## src/rtl/cpu_ctrl_pkg.sv

```systemverilog
// cpu_ctrl_pkg: shared types and constants for the multi-cycle control sequencer
//   state_t         - sequencer state encoding (also driven on the State debug port)
//   OP_*            - instruction opcodes carried in IR[7:6]
//   ctrl_t          - bundle of datapath select/enable lines plus the retire pulse
//   COUNT_W_DEFAULT - default width of the retired-instruction counter
package cpu_ctrl_pkg;

    localparam int COUNT_W_DEFAULT = 8;

    typedef enum logic [2:0] {
        IDLE   = 3'd0,
        FETCH  = 3'd1,
        DECODE = 3'd2,
        EXEC   = 3'd3,
        MEM    = 3'd4,
        WB     = 3'd5
    } state_t;

    localparam logic [1:0] OP_ADD = 2'b00;
    localparam logic [1:0] OP_LW  = 2'b01;
    localparam logic [1:0] OP_SW  = 2'b10;
    localparam logic [1:0] OP_J   = 2'b11;

    typedef struct packed {
        logic reg_dst;
        logic reg_write;
        logic alu_src;
        logic mem_to_reg;
        logic mem_read;
        logic mem_write;
        logic iord;
        logic ir_write;
        logic pc_write;
        logic pc_src;
        logic instr_done;
    } ctrl_t;

endpackage

```

## src/rtl/ctrl_decode.sv

```systemverilog
// ctrl_decode: combinational map from sequencer state, opcode and memory handshake to datapath controls
//   state     in   current sequencer state
//   op        in   opcode of the instruction in flight
//   mem_ready in   memory completes the current access this cycle
//   ctrl      out  control-line bundle; every line not raised for a state stays 0
module ctrl_decode
    import cpu_ctrl_pkg::*;
(
    input  state_t      state,
    input  logic [1:0]  op,
    input  logic        mem_ready,
    output ctrl_t       ctrl
);

    logic fetch_go;
    logic jump;

    assign fetch_go = state == FETCH && mem_ready;
    assign jump     = state == DECODE && op == OP_J;

    always_comb begin
        ctrl            = '0;
        ctrl.mem_read   = state == FETCH || (state == MEM && op == OP_LW);
        ctrl.mem_write  = state == MEM && op == OP_SW;
        ctrl.iord       = state == MEM;
        ctrl.ir_write   = fetch_go;
        ctrl.pc_write   = fetch_go || jump;
        ctrl.pc_src     = jump;
        ctrl.alu_src    = state == EXEC && (op == OP_LW || op == OP_SW);
        ctrl.reg_write  = state == WB;
        ctrl.reg_dst    = state == WB && op == OP_ADD;
        ctrl.mem_to_reg = state == WB && op == OP_LW;
        // Retire points: jump in DECODE, store once memory accepts it, any write-back
        ctrl.instr_done = jump || (state == MEM && op == OP_SW && mem_ready) || state == WB;
    end

endmodule

```

## src/rtl/multicycle_ctrl.sv

```systemverilog
// multicycle_ctrl: multi-cycle control sequencer for the 8-bit four-register CPU datapath
//   Clk, Clear        clock and asynchronous active-low reset
//   Run, Step         free-run level and single-instruction start pulse (honoured only in IDLE)
//   Opcode            IR[7:6], sampled in DECODE
//   Mem_Ready         memory handshake for FETCH and MEM
//   RegDst..PC_Src    datapath select and enable lines
//   Instr_Done        one-cycle retire pulse
//   State             current state encoding for debug/LEDs
//   Instr_Count       retired-instruction counter, wraps modulo 2^COUNT_W
module multicycle_ctrl
    import cpu_ctrl_pkg::*;
#(
    parameter int COUNT_W = COUNT_W_DEFAULT
) (
    input  logic               Clk,
    input  logic               Clear,
    input  logic               Run,
    input  logic               Step,
    input  logic [1:0]         Opcode,
    input  logic               Mem_Ready,
    output logic               RegDst,
    output logic               RegWrite,
    output logic               ALUSrc,
    output logic               MemtoReg,
    output logic               MemRead,
    output logic               MemWrite,
    output logic               IorD,
    output logic               IR_Write,
    output logic               PC_Write,
    output logic               PC_Src,
    output logic               Instr_Done,
    output logic [2:0]         State,
    output logic [COUNT_W-1:0] Instr_Count
);

    state_t             state;
    state_t             state_nxt;
    logic   [1:0]       op_q;
    logic   [1:0]       op;
    logic [COUNT_W-1:0] count;
    ctrl_t              ctrl;

    // op_q only becomes valid after DECODE, so DECODE itself looks at the live opcode
    assign op = state == DECODE ? Opcode : op_q;

    always_ff @(posedge Clk or negedge Clear) begin
        if (!Clear) begin
            state <= IDLE;
            op_q  <= OP_ADD;
            count <= '0;
        end else begin
            state <= state_nxt;
            op_q  <= state == DECODE ? Opcode : op_q;
            count <= ctrl.instr_done ? count + COUNT_W'(1) : count;
        end
    end

    always_comb begin
        state_nxt = IDLE;
        case (state)
            IDLE:    state_nxt = (Run || Step) ? FETCH : IDLE;
            FETCH:   state_nxt = Mem_Ready ? DECODE : FETCH;
            DECODE:  state_nxt = EXEC;
            EXEC:    state_nxt = op_q == OP_ADD ? WB : MEM;
            MEM:     state_nxt = Mem_Ready ? WB : MEM;
            WB:      state_nxt = IDLE;
            default: state_nxt = IDLE;
        endcase
        // Retiring overrides the per-state choice; Run alone picks the next instruction
        if (ctrl.instr_done)
            state_nxt = Run ? FETCH : IDLE;
    end

    ctrl_decode u_decode (
        .state     (state),
        .op        (op),
        .mem_ready (Mem_Ready),
        .ctrl      (ctrl)
    );

    assign RegDst      = ctrl.reg_dst;
    assign RegWrite    = ctrl.reg_write;
    assign ALUSrc      = ctrl.alu_src;
    assign MemtoReg    = ctrl.mem_to_reg;
    assign MemRead     = ctrl.mem_read;
    assign MemWrite    = ctrl.mem_write;
    assign IorD        = ctrl.iord;
    assign IR_Write    = ctrl.ir_write;
    assign PC_Write    = ctrl.pc_write;
    assign PC_Src      = ctrl.pc_src;
    assign Instr_Done  = ctrl.instr_done;
    assign State       = state;
    assign Instr_Count = count;

endmodule

```

## config.mk

```make
export PLATFORM = asap7
export DESIGN_NAME = multicycle_ctrl
export DESIGN_NICKNAME = d
export VERILOG_FILES = /design/src/rtl/cpu_ctrl_pkg.sv /design/src/rtl/ctrl_decode.sv /design/src/rtl/multicycle_ctrl.sv
export SDC_FILE = /design/constraint.sdc
export NUM_CORES = 1
export LEC_CHECK = 0
export BUFFER_PORTS_ARGS = -buffer_cell BUFx2_ASAP7_75t_R
export CELL_PAD_IN_SITES_DETAIL_PLACEMENT = 0
export CELL_PAD_IN_SITES_GLOBAL_PLACEMENT = 1
export CORE_UTILIZATION = 34
export CORNER = TC
export CTS_BUF_LIST = BUFx16f_ASAP7_75t_R
export DETAILED_ROUTE_END_ITERATION = 8
export GPL_TIMING_DRIVEN = 0
export PLACE_DENSITY_LB_ADDON = 0.05
export SETUP_SLACK_MARGIN = 5.0
export SLEW_MARGIN = 20
export SYNTH_ARGS = -nofsm -noshare
export SYNTH_HDL_FRONTEND = slang
export SYNTH_SLANG_ARGS = --single-unit
export TNS_END_PERCENT = 100
```

## constraint.sdc

```tcl
# times in ps, capacitances in fF
create_clock -name Clk -period 376 [get_ports Clk]
set_input_delay 37.6 -clock Clk [delete_from_list [all_inputs] [get_ports Clk]]
set_output_delay 37.6 -clock Clk [all_outputs]
set_load 1 [all_outputs]
```

## Yosys cells after proc, flatten, opt, wreduce, memory -nomap -nowiden

Index checks and enable logic that the tools add are counted.

- Output and inout bits: 22
- Register bits after elaboration: 13
- Bits of input ports: 7

- Multiplexer cells: 8
- Add/sub/neg operators: 1
- Reduce and logical (&&, ||, !) cells: 17
- Eq/ne operators: 8

Operator list:

| cell | number |
|---|---|
| $pmux 3 s5 | 1 |
| $add 8x1->8 const B | 1 |
| $logic_and 1x1->1 | 8 |
| $eq 3x2->1 const B | 2 |
| $eq 3x3->1 const B | 2 |
| $logic_or 1x1->1 | 6 |
| $eq 2x2->1 const B | 2 |
| $logic_not 2->1 | 2 |
| $mux 1 | 4 |
| $mux 2 | 2 |
| $eq 3x1->1 const B | 1 |
| $logic_not 3->1 | 1 |
| $mux 3 | 1 |
| $eq 2x1->1 const B | 1 |

## Depth between registers and ports, before layout

Gate-level depths: netlist (run 1).

- Depth in word-level cells: 8
- Depth in mapped cells: 7

## Hierarchy

Synthesis (run 1) repeated with hierarchy kept, for this count alone.

- Cell total of the unflattened synthesis: 92
- Area total of the unflattened synthesis: 12.553 um^2

Modules (own cells, without submodules):

| module | times used | area an instance (um^2) | cells an instance |
|---|---|---|---|
| multicycle_ctrl | 1 | 9.871 | 67 |
| ctrl_decode | 1 | 2.683 | 25 |

## Worst setup path after synthesis (run 1)

Ideal clock, no wire load.

- Kind: reg2reg
- Start point: register state[1] (netlist: State[1])
- End point: register state[0] (netlist: State[0])
- Cell stages (with the launch flop): 7
- Path buffers: 1
- Arrival: 220.3 ps
- Required time: 357.0 ps
- Library setup time: 19.0 ps
- Setup slack: 136.7 ps
- Clock period less this slack: 239.3 ps
- Cells stage by stage: DFFASRHQNx1 > INVx2 > OR5x1 > BUFx3 > AND3x2 > INVx3 > OA31x2

- Word-level cells in the longest chain between the ends: 8

Ends and longest elaborated chain:

| element | RTL line | source |
|---|---|---|
| start: declaration | multicycle_ctrl.sv:36 | `state_t state;` |
| start signal: assignment | multicycle_ctrl.sv:52 | `state <= state_nxt;` |
| $eq 3x2->1 | ctrl_decode.sv:19, multicycle_ctrl.sv:44 |  |
| $mux 2 | -- |  |
| $eq 2x2->1 | ctrl_decode.sv:34 | `ctrl.instr_done = jump \|\| (state == MEM && op == OP_SW && mem_ready) \|\| state == WB;` |
| $logic_and 1x1->1 (2 in series) | ctrl_decode.sv:34 |  |
| $logic_or 1x1->1 | ctrl_decode.sv:34 |  |
| $logic_or 1x1->1 * | ctrl_decode.sv:34 |  |
| net Instr_Done | multicycle_ctrl.sv:31 | `output logic Instr_Done,` |
| $mux 3 * | multicycle_ctrl.sv:70 | `if (ctrl.instr_done)` |
| net state_nxt[0] | multicycle_ctrl.sv:37 | `state_t state_nxt;` |

Mark *: on every way through the listed nets, which the timed path passes. The rest lies on a longest branch.
A chain may end at the register's enable or synchronous reset.

## Worst setup path after layout (run 1)

- Start point: register state[1] (netlist: State[1])
- End point: output port Instr_Done

- Word-level cells in the longest chain between the ends: 7

Ends and longest elaborated chain:

| element | RTL line |
|---|---|
| $eq 3x2->1 | ctrl_decode.sv:19, multicycle_ctrl.sv:44 |
| $mux 2 | -- |
| $eq 2x2->1 | ctrl_decode.sv:34 |
| $logic_and 1x1->1 (2 in series) | ctrl_decode.sv:34 |
| $logic_or 1x1->1 | ctrl_decode.sv:34 |
| $logic_or 1x1->1 * | ctrl_decode.sv:34 |
| end: declaration | multicycle_ctrl.sv:31 |

Mark *: on every way between the ends. The rest lies on a longest branch, timed or not.

==> impl_metrics.xml, run 1 <==
<?xml version="1.0" encoding="UTF-8"?>
<metrics>
  <group name="floorplan">
    <metric name="placeableCoreArea" unit="sq um">38.9</metric>
    <metric name="die-height" unit="um">8.30</metric>
    <metric name="die_w" unit="um">8.30</metric>
    <metric name="initial_utilization" unit="">0.347</metric>
    <metric name="floorplan.rows" unit="">23</metric>
    <metric name="die_area" unit="sq um">69.0</metric>
    <metric name="count_of_boundary_i_o_pins" unit="">29</metric>
  </group>
  <group name="placement">
    <metric name="placed_cell_area" unit="sq um">17.4</metric>
    <metric name="gp_congestion" unit="">0.465</metric>
    <metric name="place.detailed.hpwl" unit="um">229</metric>
    <metric name="port_buffers" unit="">28</metric>
  </group>
  <group name="timing">
    <metric name="setup_repair_after_global_routing_missed_its_margin" unit="">no</metric>
    <metric name="post_route_minimum_period" unit="ps">300</metric>
    <metric name="slew_viol_final" unit="">0</metric>
    <metric name="clock.fmax" unit="MHz">3330</metric>
    <metric name="timing.final.setup_violations" unit="">0</metric>
    <metric name="finClkSkew" unit="ps">1.06</metric>
    <metric name="maxSlewHeadroom" unit="">0.814</metric>
    <metric name="max_slew.worst_pin.slew" unit="ps">59.5</metric>
    <metric name="period_share" unit="">0.797</metric>
    <metric name="tns" unit="ps">0</metric>
    <metric name="timing_hold_violations_final" unit="">0</metric>
  </group>
  <group name="synth">
    <metric name="netlist_top_cells_count" unit="">DFFASRHQNx1_ASAP7_75t_R (13), INVx1_ASAP7_75t_R (13), OR3x1_ASAP7_75t_R (9), AND3x1_ASAP7_75t_R (7)</metric>
    <metric name="dominantRegCellSynth" unit="">DFFASRHQNx1_ASAP7_75t_R</metric>
    <metric name="synth.avg_cell_area" unit="sq um">0.137</metric>
    <metric name="fraction_of_registers_with_async_set_reset" unit="">1.00</metric>
    <metric name="yosys.area.top_type" unit="">DFFASRHQNx1_ASAP7_75t_R</metric>
    <metric name="post_synth_main_area_contributors" unit="">DFFASRHQNx1_ASAP7_75t_R (36%), AO31x2_ASAP7_75t_R (8.6%), XNOR2x2_ASAP7_75t_R (5.9%)</metric>
    <metric name="ys_ff_latch" unit="">13</metric>
    <metric name="synth.top_cell.area_share" unit="">0.365</metric>
    <metric name="synth.yosys.warnings" unit="">1</metric>
    <metric name="post_synthesis_sequential_area_ratio" unit="">0.365</metric>
    <metric name="syn-cell-area" unit="sq um">13.5</metric>
    <metric name="post_synth_inst_count" unit="">99</metric>
    <metric name="synth.distinct_cells" unit="">28</metric>
  </group>
  <group name="route">
    <metric name="routed_wirelength" unit="um">287</metric>
    <metric name="detail_route.drc_violations" unit="">0</metric>
    <metric name="routedLengthm2" unit="um">124</metric>
    <metric name="wl_m4" unit="um">22</metric>
    <metric name="detail_route.first_pass.iterations" unit="">2</metric>
    <metric name="drt-initial-drc-count" unit="">19</metric>
    <metric name="detailroute.via_count" unit="">1050</metric>
    <metric name="final_antenna_net_count" unit="">0</metric>
    <metric name="routedWlPerCell" unit="um">1.52</metric>
    <metric name="viasPerCell" unit="">5.56</metric>
    <metric name="route.m3.wl" unit="um">122</metric>
  </group>
  <group name="critical_path">
    <metric name="critical_path_class" unit="">reg2out</metric>
    <metric name="timing.critical_path.buf_inv" unit="">4</metric>
    <metric name="critPathLaunchType" unit="">flip-flop</metric>
    <metric name="worstSetupPathDepth" unit="">6</metric>
    <metric name="cp_data_arrival_time" unit="ps">262</metric>
    <metric name="path_max_fanout" unit="">8</metric>
    <metric name="worst_reg2reg_path_length_in_cells" unit="">6</metric>
    <metric name="r2r_slack" unit="ps">123</metric>
    <metric name="r2r-start" unit="">State[1]</metric>
    <metric name="cell_breakdown_of_the_critical_path" unit="">INVx2, OR5x1, BUFx3, AND3x2, INVx3, BUFx2</metric>
    <metric name="cp_slowest_cell" unit="">DFFASRHQNx1_ASAP7_75t_R</metric>
    <metric name="element_type_at_the_critical_path_end" unit="">output pin</metric>
    <metric name="critical_path.top_delay_family" unit="">buffers and inverters</metric>
    <metric name="cp_data_required_time" unit="ps">338</metric>
    <metric name="timing.critical_path.slowest_cell_delay" unit="ps">67</metric>
    <metric name="worstReg2RegEnd" unit="">State[0]</metric>
  </group>
  <group name="clock_network">
    <metric name="root_buffer" unit="">BUFx16f_ASAP7_75t_R</metric>
    <metric name="cts_made_buffers" unit="">3</metric>
    <metric name="tritoncts" unit="">built</metric>
    <metric name="cts_htree_levels" unit="">1</metric>
    <metric name="quantity_of_gates_resized_following_cts" unit="">0</metric>
    <metric name="clkTransAtPathRegs" unit="ps">9</metric>
    <metric name="worstSkewPairLatency" unit="ps">35</metric>
    <metric name="cts.sinks" unit="">13</metric>
    <metric name="ctsLongestPathBuffers" unit="">2</metric>
    <metric name="post-cts-setup-buffer-count" unit="">0</metric>
    <metric name="post_cts_hold_buffer_count" unit="">0</metric>
  </group>
  <group name="cells_and_area">
    <metric name="n_fill_cell" unit="">236</metric>
    <metric name="antenna-diode-count" unit="">0</metric>
    <metric name="nNetsFinal" unit="">151</metric>
    <metric name="p_r_area_growth_vs_syn" unit="%">36.4</metric>
    <metric name="layout.cell_area.non_filler" unit="sq um">18.4</metric>
    <metric name="multiInputGateArea" unit="sq um">7.01</metric>
    <metric name="share_of_layout_cells_above_drive_strength_1" unit="">0.469</metric>
    <metric name="sequential_cell_area" unit="sq um">4.93</metric>
  </group>
  <group name="grt">
    <metric name="globalRouteOverflowTotal" unit="">0</metric>
    <metric name="maximum_number_of_pins_on_one_net_before_global_route_repair" unit="">14</metric>
    <metric name="global_route.usage.total" unit="">0.0551</metric>
    <metric name="first_global_vias" unit="">1045</metric>
    <metric name="wire_length_of_the_first_global_routing_pass" unit="um">463</metric>
  </group>
  <group name="job">
    <metric name="cap_violations" unit="">0</metric>
  </group>
  <group name="pwr">
    <metric name="p_per_area" unit="mW/mm^2">14600</metric>
    <metric name="leakage" unit="nW">15.7</metric>
    <metric name="vdd.ir_drop.worst" unit="mV">3.62</metric>
  </group>
  <group name="worst_hold_path">
    <metric name="hold_path_class" unit="">in2async</metric>
  </group>
  <group name="run_status">
    <metric name="outcome" unit="">finished, final reports clean</metric>
  </group>
</metrics>
sequential cells by signal (all words and copies together) (netlist names):
name         count
Instr_Count      8
State            3
op_q             2
metal layers:
| metal | GRT usage | share of wire | vias to the layer above |
|---|---|---|---|
| M1 | - | - | 413 |
| M2 | 0.129 | 0.43 | 573 |
| M3 | 0.0943 | 0.43 | 42 |
| M4 | 0.0244 | 0.077 | 22 |
| M5 | 0.0256 | 0.063 | 0 |
| M6 | 0 | 0 | 0 |
| M7 | 0 | 0 | - |
through the flow:
stage / utilization / cells / worst slack [ps] / power [mW] / hold WS, ps
global placement: 0.448 / 185 / 114 / 0.196 / 45.4
floorplan: - / 111 / 137 / 0.165 / 16.4
global route: 0.474 / 189 / 67.7 / 0.280 / 8.79
CTS: 0.474 / 189 / 75.4 / 0.271 / 8.66
detailed placement: 0.448 / 185 / 114 / 0.196 / 45.7
finish: 0.474 / 189 / 76.1 / 0.269 / 7.95
cell families (layout without fill, tap and decap cells):
logic type / after synthesis / in the layout / synth area share
AOI/OAI and AO/OA: 18 / 18 / 0.198
xor gates and xnor gates: 5 / 5 / 0.0593
buffers and inverters: 24 / 56 / 0.113
DFF: 13 / 13 / 0.365
other: 1 / 13 / 0.00324
and+or+nand+nor: 38 / 38 / 0.261
worst reg2reg max path, delay by kind of cell (launching register included):
kind / cells / stage delay [ps]
AOI/OAI and AO/OA: 1 / 27
and+or+nand+nor: 2 / 80
buffers and inverters: 3 / 62
DFF: 1 / 67
worst max path at each step:
stage,from,end,slack (ps)
floorplan,State[1],State[0],137
CTS,State[1],Instr_Done,75
global placement,State[1],Instr_Done,114
detailed placement,State[1],Instr_Done,114
global route,State[1],Instr_Done,68
finish,State[1],Instr_Done,76
final cells by class:
class	instances	share of cell area
tie cells	13	0.0309
plain buffers	6	0.0340
flip-flops and latches	13	0.267
inverters	18	0.0491
clock buffers	3	0.0522
multi-input cells	61	0.381
repair buffers	28	0.111
clock inverters	1	0.00237
well taps	46	0.0728
power breakdown:
group	internal, mW	switching, mW	leakage (nW)
Combinational	0.0652	0.0621	11.8
Clock	0.0556	0.0185	1.56
Sequential	0.0545	0.0131	2.28
cell usage in the layout, fill, tap and decap left out:
cell type / netlist / routed
OR2x2_ASAP7_75t_R: 2 / 2
OR3x1_ASAP7_75t_R: 9 / 9
OR4x1_ASAP7_75t_R: 4 / 4
BUFx16f_ASAP7_75t_R: 0 / 3
NAND2x1_ASAP7_75t_R: 3 / 3
TIEHIx1_ASAP7_75t_R: 1 / 13
AND4x1_ASAP7_75t_R: 3 / 3
NOR2x1_ASAP7_75t_R: 1 / 1
AOI21x1_ASAP7_75t_R: 2 / 2
BUFx2_ASAP7_75t_R: 1 / 29
AND2x2_ASAP7_75t_R: 5 / 5
OA31x2_ASAP7_75t_R: 1 / 1
AND5x1_ASAP7_75t_R: 1 / 1
AO21x1_ASAP7_75t_R: 1 / 1
INVx3_ASAP7_75t_R: 3 / 3
AND3x1_ASAP7_75t_R: 7 / 7
OA211x2_ASAP7_75t_R: 1 / 1
AND3x2_ASAP7_75t_R: 1 / 1
BUFx6f_ASAP7_75t_R: 2 / 2
INVx2_ASAP7_75t_R: 2 / 2
DFFASRHQNx1_ASAP7_75t_R: 13 / 13
XNOR2x2_ASAP7_75t_R: 5 / 5
AO32x1_ASAP7_75t_R: 1 / 1
INVx1_ASAP7_75t_R: 13 / 14
OR5x1_ASAP7_75t_R: 2 / 2
BUFx3_ASAP7_75t_R: 3 / 3
AO31x2_ASAP7_75t_R: 5 / 5
OA21x2_ASAP7_75t_R: 5 / 5
OAI21x1_ASAP7_75t_R: 2 / 2
(Power assumes the default switching activity.)
==> run 2: changes to the inputs <==
Settings changed: ABC_AREA set to 1.
Clock period 376 ps to 310 ps, I/O delays scaled along.
==> impl_metrics.xml, run 2 <==
<?xml version="1.0" encoding="UTF-8"?>
<metrics>
  <group name="run_status">
    <metric name="outcome" unit="">finished, final reports clean</metric>
  </group>
  <group name="placement">
    <metric name="place.detailed.hpwl" unit="um">250</metric>
    <metric name="placed_cells_incl_taps" unit="">204</metric>
    <metric name="placed_cell_area" unit="sq um">19.4</metric>
    <metric name="port_buffers" unit="">28</metric>
    <metric name="gp_congestion" unit="">0.521</metric>
  </group>
  <group name="timing">
    <metric name="finClkSkew" unit="ps">1.12</metric>
    <metric name="post_route_minimum_period" unit="ps">303</metric>
    <metric name="timing.final.setup_violations" unit="">0</metric>
    <metric name="setup_repair_after_global_routing_missed_its_margin" unit="">yes</metric>
    <metric name="max_slew.worst_pin.slew" unit="ps">101</metric>
    <metric name="maxSlewHeadroom" unit="">0.685</metric>
    <metric name="slew_viol_final" unit="">0</metric>
    <metric name="clock.fmax" unit="MHz">3300</metric>
    <metric name="timing_hold_violations_final" unit="">0</metric>
    <metric name="period_share" unit="">0.978</metric>
  </group>
  <group name="synth">
    <metric name="synth.top_cell.area_share" unit="">0.319</metric>
    <metric name="netlist_top_cells_count" unit="">NAND2x1_ASAP7_75t_R (15), OAI21x1_ASAP7_75t_R (15), INVx1_ASAP7_75t_R (14), DFFASRHQNx1_ASAP7_75t_R (13), NAND3x1_ASAP7_75t_R (12)</metric>
    <metric name="synth.yosys.warnings" unit="">1</metric>
    <metric name="post_synth_inst_count" unit="">116</metric>
    <metric name="synth.distinct_cells" unit="">21</metric>
    <metric name="dominantRegCellSynth" unit="">DFFASRHQNx1_ASAP7_75t_R</metric>
    <metric name="fraction_of_registers_with_async_set_reset" unit="">1.00</metric>
    <metric name="synth.avg_cell_area" unit="sq um">0.133</metric>
    <metric name="yosys.area.top_type" unit="">DFFASRHQNx1_ASAP7_75t_R</metric>
    <metric name="ys_ff_latch" unit="">13</metric>
    <metric name="post_synthesis_sequential_area_ratio" unit="">0.319</metric>
    <metric name="syn-cell-area" unit="sq um">15.4</metric>
    <metric name="post_synth_main_area_contributors" unit="">DFFASRHQNx1_ASAP7_75t_R (32%), NAND3x1_ASAP7_75t_R (12%), OAI21x1_ASAP7_75t_R (11%)</metric>
  </group>
  <group name="pwr">
    <metric name="combPwrFrac" unit="">0.599</metric>
    <metric name="vdd.ir_drop.worst" unit="mV">3.76</metric>
    <metric name="pwr-share-seq" unit="">0.179</metric>
    <metric name="switching_power_as_a_share_of_total_power" unit="">0.418</metric>
    <metric name="leakage" unit="nW">18.2</metric>
    <metric name="p_int" unit="uW">239</metric>
    <metric name="power_switching" unit="uW">172</metric>
    <metric name="p_per_area" unit="mW/mm^2">18800</metric>
    <metric name="p_clk_frac" unit="">0.222</metric>
  </group>
  <group name="critical_path">
    <metric name="cell_breakdown_of_the_critical_path" unit="">BUFx3, NOR2x2, NAND3x2, NAND2x2, NOR3x2, AOI21x1, NAND2x1, BUFx3</metric>
    <metric name="cp_data_arrival_time" unit="ps">272</metric>
    <metric name="cell_repeated_most_along_the_worst_path" unit="">BUFx3_ASAP7_75t_R</metric>
    <metric name="r2r-start" unit="">State[1]</metric>
    <metric name="timing.critical_path.slowest_cell_delay" unit="ps">70</metric>
    <metric name="r2r_slack" unit="ps">13</metric>
    <metric name="critPathLaunchType" unit="">flip-flop</metric>
    <metric name="cp_slowest_cell" unit="">DFFASRHQNx1_ASAP7_75t_R</metric>
    <metric name="cp_data_required_time" unit="ps">279</metric>
    <metric name="path_max_fanout" unit="">4</metric>
    <metric name="element_type_at_the_critical_path_end" unit="">output pin</metric>
    <metric name="worstSetupStartpoint" unit="">State[1]</metric>
    <metric name="critical_path_class" unit="">reg2out</metric>
  </group>
  <group name="route">
    <metric name="final_antenna_net_count" unit="">0</metric>
    <metric name="routed_wirelength" unit="um">338</metric>
    <metric name="detailroute.via_count" unit="">1171</metric>
    <metric name="detail_route.first_pass.iterations" unit="">2</metric>
    <metric name="routedWlPerCell" unit="um">1.52</metric>
    <metric name="detail_route.drc_violations" unit="">0</metric>
    <metric name="viasPerCell" unit="">5.27</metric>
    <metric name="drt-initial-drc-count" unit="">21</metric>
  </group>
  <group name="cells_and_area">
    <metric name="nNetsFinal" unit="">182</metric>
    <metric name="layout.cells.most_common" unit="">BUFx2_ASAP7_75t_R</metric>
    <metric name="finalCoreUtilization" unit="">0.506</metric>
    <metric name="share_of_layout_cells_above_drive_strength_1" unit="">0.420</metric>
    <metric name="layout.cell_area.non_filler" unit="sq um">21.9</metric>
    <metric name="p_r_area_growth_vs_syn" unit="%">42.1</metric>
    <metric name="flip_flop_count_of_the_largest_register_after_layout" unit="">8</metric>
    <metric name="mostFrequentLayoutCells" unit="">BUFx2_ASAP7_75t_R (26), BUFx3_ASAP7_75t_R (17), INVx1_ASAP7_75t_R (15), OAI21x1_ASAP7_75t_R (15), NAND2x1_ASAP7_75t_R (15)</metric>
    <metric name="layoutNonFillerInstCount" unit="">222</metric>
    <metric name="antenna-diode-count" unit="">0</metric>
  </group>
  <group name="clock_network">
    <metric name="worstSkewPairLatency" unit="ps">35</metric>
    <metric name="clkTransAtPathRegs" unit="ps">9</metric>
    <metric name="root_buffer" unit="">BUFx16f_ASAP7_75t_R</metric>
    <metric name="cts_htree_levels" unit="">1</metric>
    <metric name="tritoncts" unit="">built</metric>
    <metric name="cts_made_buffers" unit="">3</metric>
    <metric name="cts.sinks" unit="">13</metric>
    <metric name="post_cts_hold_buffer_count" unit="">0</metric>
    <metric name="ctsLongestPathBuffers" unit="">2</metric>
  </group>
  <group name="floorplan">
    <metric name="floorplan.rows" unit="">24</metric>
    <metric name="placeableCoreArea" unit="sq um">43.4</metric>
    <metric name="count_of_boundary_i_o_pins" unit="">29</metric>
    <metric name="initial_utilization" unit="">0.356</metric>
    <metric name="die-height" unit="um">8.74</metric>
    <metric name="die_area" unit="sq um">76.4</metric>
    <metric name="die_w" unit="um">8.74</metric>
  </group>
  <group name="grt">
    <metric name="maximum_number_of_pins_on_one_net_before_global_route_repair" unit="">14</metric>
    <metric name="wire_length_of_the_first_global_routing_pass" unit="um">534</metric>
    <metric name="first_global_vias" unit="">1150</metric>
    <metric name="globalRouteOverflowTotal" unit="">0</metric>
    <metric name="global_route.usage.total" unit="">0.0554</metric>
  </group>
  <group name="job">
    <metric name="cap_violations" unit="">0</metric>
  </group>
  <group name="worst_hold_path">
    <metric name="hold_path_class" unit="">in2async</metric>
  </group>
</metrics>
-- run 2: cell count changes in the layout (fill, tap and decap cells not counted), sizes merged, moves of 7 or more --
cell,change
OR3,-9
BUF,+11
NAND3,+12
NOR2,+10
NAND2,+14
XOR2,+7
OAI21,+13
-- run 2: worst paths after layout --
check / cells after the start / endpoint
worst max register to register: 10 / Instr_Count[3]
min in group Clk: 3 / State[0]
worst min register to register: 2 / Instr_Count[0]
max in group asynchronous: 1 / op_q[0]
worst min-delay path: 1 / Instr_Count[5]
worst max-delay path: 8 / Instr_Done
-- run 2: power groups by stage --
stage               Combinational [mW]  Clock [mW]  Sequential (mW)
global placement                 0.195           0           0.0804
finish                           0.246      0.0915           0.0737
floorplan                        0.155           0           0.0784
CTS                              0.243      0.0922           0.0734
global route                     0.258      0.0940           0.0747
detailed placement               0.196           0           0.0805
-- run 2: critical path: cells and delay by family (launching register included) --
| family | cells | cell delay, ps |
|---|---|---|
| DFF | 1 | 70 |
| and+or+nand+nor | 5 | 89 |
| AOI/OAI and AO/OA | 1 | 21 |
| buffers and inverters | 2 | 54 |
-- run 2: per-stage QoR --
stage	TNS, ps	hold WS (ps)	worst slack (ps)	power (mW)
CTS	0	2.39	4.47	0.408
finish	0	2.14	6.82	0.412
global placement	-57.3	39.6	-7.49	0.276
global route	-2.62	3.17	-2.62	0.427
detailed placement	-28.8	39.9	-4.79	0.277
floorplan	0	9.84	18.9	0.233
-- run 2: area by class of cell --
class	count	area [sq um]
timing repair buffer	42	3.37
buffer	3	0.306
fill	260	21.4
sequential	13	4.93
clock inverter	1	0.0437
inverter	21	1.09
tap	48	1.40
tie	13	0.569
multi-input combinational	78	9.27
clock buffer	3	0.962
-- run 2: logic make-up after synthesis --
family	count (synthesis)	share of synthesized area
other	1	0.00283
xor gates and xnor gates	7	0.0727
AOI/OAI and AO/OA	23	0.166
and+or+nand+nor	48	0.349
buffers and inverters	24	0.0897
DFF	13	0.319
-- run 2: timing repair --
action	4_1_cts	5_1_grt
resized for setup	3	3
setup endpoints to repair	15	4
pin swaps	7	15
setup buffers	13	1
-- run 2: per-layer routing --
metal	wire, um	up-vias	GRT usage
M4	22	22	0.0214
M3	158	52	0.105
M6	0	0	0
M5	17	0	0.0236
M2	140	633	0.121
M7	0	-	0
M1	-	464	-
==> run 3: changes to the inputs <==
Settings changed: CTS_BUF_LIST BUFx16f_ASAP7_75t_R to unset, SLEW_MARGIN 20 to unset.
==> impl_metrics.xml, run 3 (same netlist as run 2, synthesis figures left out) <==
<?xml version="1.0" encoding="UTF-8"?>
<metrics>
  <group name="clock_network">
    <metric name="worstSkewPairLatency" unit="ps">43</metric>
    <metric name="cts_made_buffers" unit="">3</metric>
    <metric name="cts.sinks" unit="">13</metric>
    <metric name="tritoncts" unit="">built</metric>
    <metric name="cts_htree_levels" unit="">1</metric>
    <metric name="root_buffer" unit="">BUFx2_ASAP7_75t_R</metric>
    <metric name="clkTransAtPathRegs" unit="ps">27</metric>
    <metric name="ctsLongestPathBuffers" unit="">2</metric>
  </group>
  <group name="pwr">
    <metric name="vdd.ir_drop.worst" unit="mV">2.92</metric>
    <metric name="power_switching" unit="uW">167</metric>
    <metric name="p_int" unit="uW">187</metric>
    <metric name="switching_power_as_a_share_of_total_power" unit="">0.472</metric>
    <metric name="combPwrFrac" unit="">0.707</metric>
    <metric name="finalPower" unit="uW">354</metric>
    <metric name="p_per_area" unit="mW/mm^2">16300</metric>
    <metric name="pwr-share-seq" unit="">0.205</metric>
    <metric name="leakage" unit="nW">18.1</metric>
    <metric name="p_clk_frac" unit="">0.088</metric>
  </group>
  <group name="cells_and_area">
    <metric name="layout.cells.most_common" unit="">BUFx2_ASAP7_75t_R</metric>
    <metric name="share_of_layout_cells_above_drive_strength_1" unit="">0.438</metric>
    <metric name="multiInputGateArea" unit="sq um">9.27</metric>
    <metric name="flip_flop_count_of_the_largest_register_after_layout" unit="">8</metric>
    <metric name="p_r_area_growth_vs_syn" unit="%">40.4</metric>
    <metric name="sequential_cell_area" unit="sq um">4.93</metric>
    <metric name="n_fill_cell" unit="">256</metric>
    <metric name="mostFrequentLayoutCells" unit="">BUFx2_ASAP7_75t_R (28), BUFx3_ASAP7_75t_R (22), OAI21x1_ASAP7_75t_R (15), NAND2x1_ASAP7_75t_R (15), INVx1_ASAP7_75t_R (14)</metric>
    <metric name="finalCoreUtilization" unit="">0.500</metric>
    <metric name="nNetsFinal" unit="">186</metric>
    <metric name="antenna-diode-count" unit="">0</metric>
  </group>
  <group name="route">
    <metric name="routedWlPerCell" unit="um">1.50</metric>
    <metric name="final_antenna_net_count" unit="">0</metric>
    <metric name="viasPerCell" unit="">5.25</metric>
    <metric name="detail_route.drc_violations" unit="">0</metric>
    <metric name="detail_route.first_pass.iterations" unit="">2</metric>
    <metric name="detailroute.via_count" unit="">1187</metric>
    <metric name="drt-initial-drc-count" unit="">19</metric>
    <metric name="routed_wirelength" unit="um">339</metric>
  </group>
  <group name="timing">
    <metric name="period_share" unit="">1.01</metric>
    <metric name="tns" unit="ps">-4.97</metric>
    <metric name="worst_hold_slack" unit="ps">2.42</metric>
    <metric name="timing_hold_violations_final" unit="">0</metric>
    <metric name="maxSlewHeadroom" unit="">0.807</metric>
    <metric name="setup_repair_after_global_routing_missed_its_margin" unit="">yes</metric>
    <metric name="final_critical_path_setup_slack" unit="ps">-4.60</metric>
    <metric name="timing.final.setup_violations" unit="">2</metric>
    <metric name="finClkSkew" unit="ps">3.21</metric>
    <metric name="post_route_minimum_period" unit="ps">315</metric>
    <metric name="slew_viol_final" unit="">0</metric>
    <metric name="clock.fmax" unit="MHz">3180</metric>
    <metric name="max_slew.worst_pin.slew" unit="ps">61.7</metric>
  </group>
  <group name="critical_path">
    <metric name="cp_data_arrival_time" unit="ps">284</metric>
    <metric name="worstReg2RegEnd" unit="">Instr_Count[3]</metric>
    <metric name="cell_breakdown_of_the_critical_path" unit="">BUFx3, NOR2x2, NAND3x2, NAND2x2, BUFx3, NOR2x1, OA21x2, BUFx3</metric>
    <metric name="cp_data_required_time" unit="ps">279</metric>
    <metric name="element_type_at_the_critical_path_end" unit="">output pin</metric>
    <metric name="worst_reg2reg_path_length_in_cells" unit="">10</metric>
    <metric name="critPathLaunchType" unit="">flip-flop</metric>
    <metric name="cell_repeated_most_along_the_worst_path" unit="">BUFx3_ASAP7_75t_R</metric>
    <metric name="r2r-start" unit="">State[1]</metric>
    <metric name="cp_slowest_cell" unit="">DFFASRHQNx1_ASAP7_75t_R</metric>
    <metric name="timing.critical_path.slowest_cell_delay" unit="ps">76</metric>
    <metric name="r2r_slack" unit="ps">21</metric>
    <metric name="critical_path_class" unit="">reg2out</metric>
    <metric name="path_max_fanout" unit="">4</metric>
  </group>
  <group name="floorplan">
    <metric name="die_w" unit="um">8.74</metric>
    <metric name="placeableCoreArea" unit="sq um">43.4</metric>
    <metric name="initial_utilization" unit="">0.356</metric>
    <metric name="count_of_boundary_i_o_pins" unit="">29</metric>
    <metric name="die_area" unit="sq um">76.4</metric>
    <metric name="die-height" unit="um">8.74</metric>
    <metric name="floorplan.rows" unit="">24</metric>
  </group>
  <group name="placement">
    <metric name="port_buffers" unit="">28</metric>
    <metric name="place.detailed.hpwl" unit="um">250</metric>
    <metric name="gp_congestion" unit="">0.521</metric>
  </group>
  <group name="run_status">
    <metric name="outcome" unit="">finished with violations</metric>
    <metric name="failed_checks" unit="">negative setup slack</metric>
  </group>
  <group name="grt">
    <metric name="globalRouteOverflowTotal" unit="">0</metric>
    <metric name="global_route.usage.total" unit="">0.0558</metric>
    <metric name="first_global_vias" unit="">1184</metric>
    <metric name="maximum_number_of_pins_on_one_net_before_global_route_repair" unit="">14</metric>
    <metric name="wire_length_of_the_first_global_routing_pass" unit="um">542</metric>
  </group>
  <group name="job">
    <metric name="cap_violations" unit="">0</metric>
  </group>
  <group name="worst_hold_path">
    <metric name="hold_path_class" unit="">in2async</metric>
  </group>
</metrics>
[run 3: changes by cell type in the layout (fill, tap and decap cells not counted), sizes merged]
cell and change:
BUF +5, INV -1
[run 3: through the flow]
stage               worst slack, ps  cells  cell area, sq um
finish                        -4.60    226              21.7
global route                  -13.7    226              21.7
CTS                           -4.64    224              21.4
detailed placement            -4.79    204              19.4
global placement              -7.49    204              19.4
floorplan                      18.9    128              16.0
[run 3: final cells by class]
| cell class | instances | area share |
|---|---|---|
| flip-flops and latches | 13 | 0.227 |
| inverters | 21 | 0.0511 |
| repair buffers | 46 | 0.173 |
| multi-input cells | 78 | 0.428 |
| clock buffers | 4 | 0.0134 |
| well taps | 48 | 0.0646 |
| tie cells | 13 | 0.0262 |
| plain buffers | 3 | 0.0168 |
[run 3: routing by layer]
layer / global-route usage / vias to the layer above / wire (um)
M7: 0 / - / 0
M6: 0 / 0 / 0
M5: 0.0219 / 0 / 14
M4: 0.0214 / 19 / 26
M3: 0.106 / 65 / 156
M2: 0.125 / 631 / 141
M1: - / 472 / -
[run 3: worst max-delay path by stage]
stage / start / endpoint / slack, ps
floorplan: State[2] / Instr_Count[0] / 19
global placement: State[2] / Instr_Count[1] / -7
detailed placement: State[2] / Instr_Count[3] / -5
CTS: State[1] / ALUSrc / -5
global route: State[1] / ALUSrc / -14
finish: State[1] / ALUSrc / -5
[run 3: critical path, delay by kind of cell, from the launching register on]
| kind | cells | cell delay, ps |
|---|---|---|
| flops | 1 | 76 |
| compound gates | 1 | 24 |
| buf+inv | 3 | 76 |
| simple gates | 4 | 63 |
[run 3: power groups by stage]
| stage | Clock, mW | Combinational [mW] | Sequential, mW |
|---|---|---|---|
| after floorplan | 0 | 0.155 | 0.0784 |
| after global placement | 0 | 0.195 | 0.0804 |
| after detailed placement | 0 | 0.196 | 0.0805 |
| after CTS | 0.0316 | 0.246 | 0.0726 |
| after global routing | 0.0332 | 0.262 | 0.0736 |
| final | 0.0313 | 0.250 | 0.0727 |
[run 3: what timing repair did]
action                                 4_1_cts  5_1_grt
gates resized for setup                     11        1
gates cloned                                 0        0
setup endpoints to repair                   17       14
endpoints found under the hold margin       13        0
pin swaps                                   11        4
hold buffers                                 1        0
setup buffers                               15        2
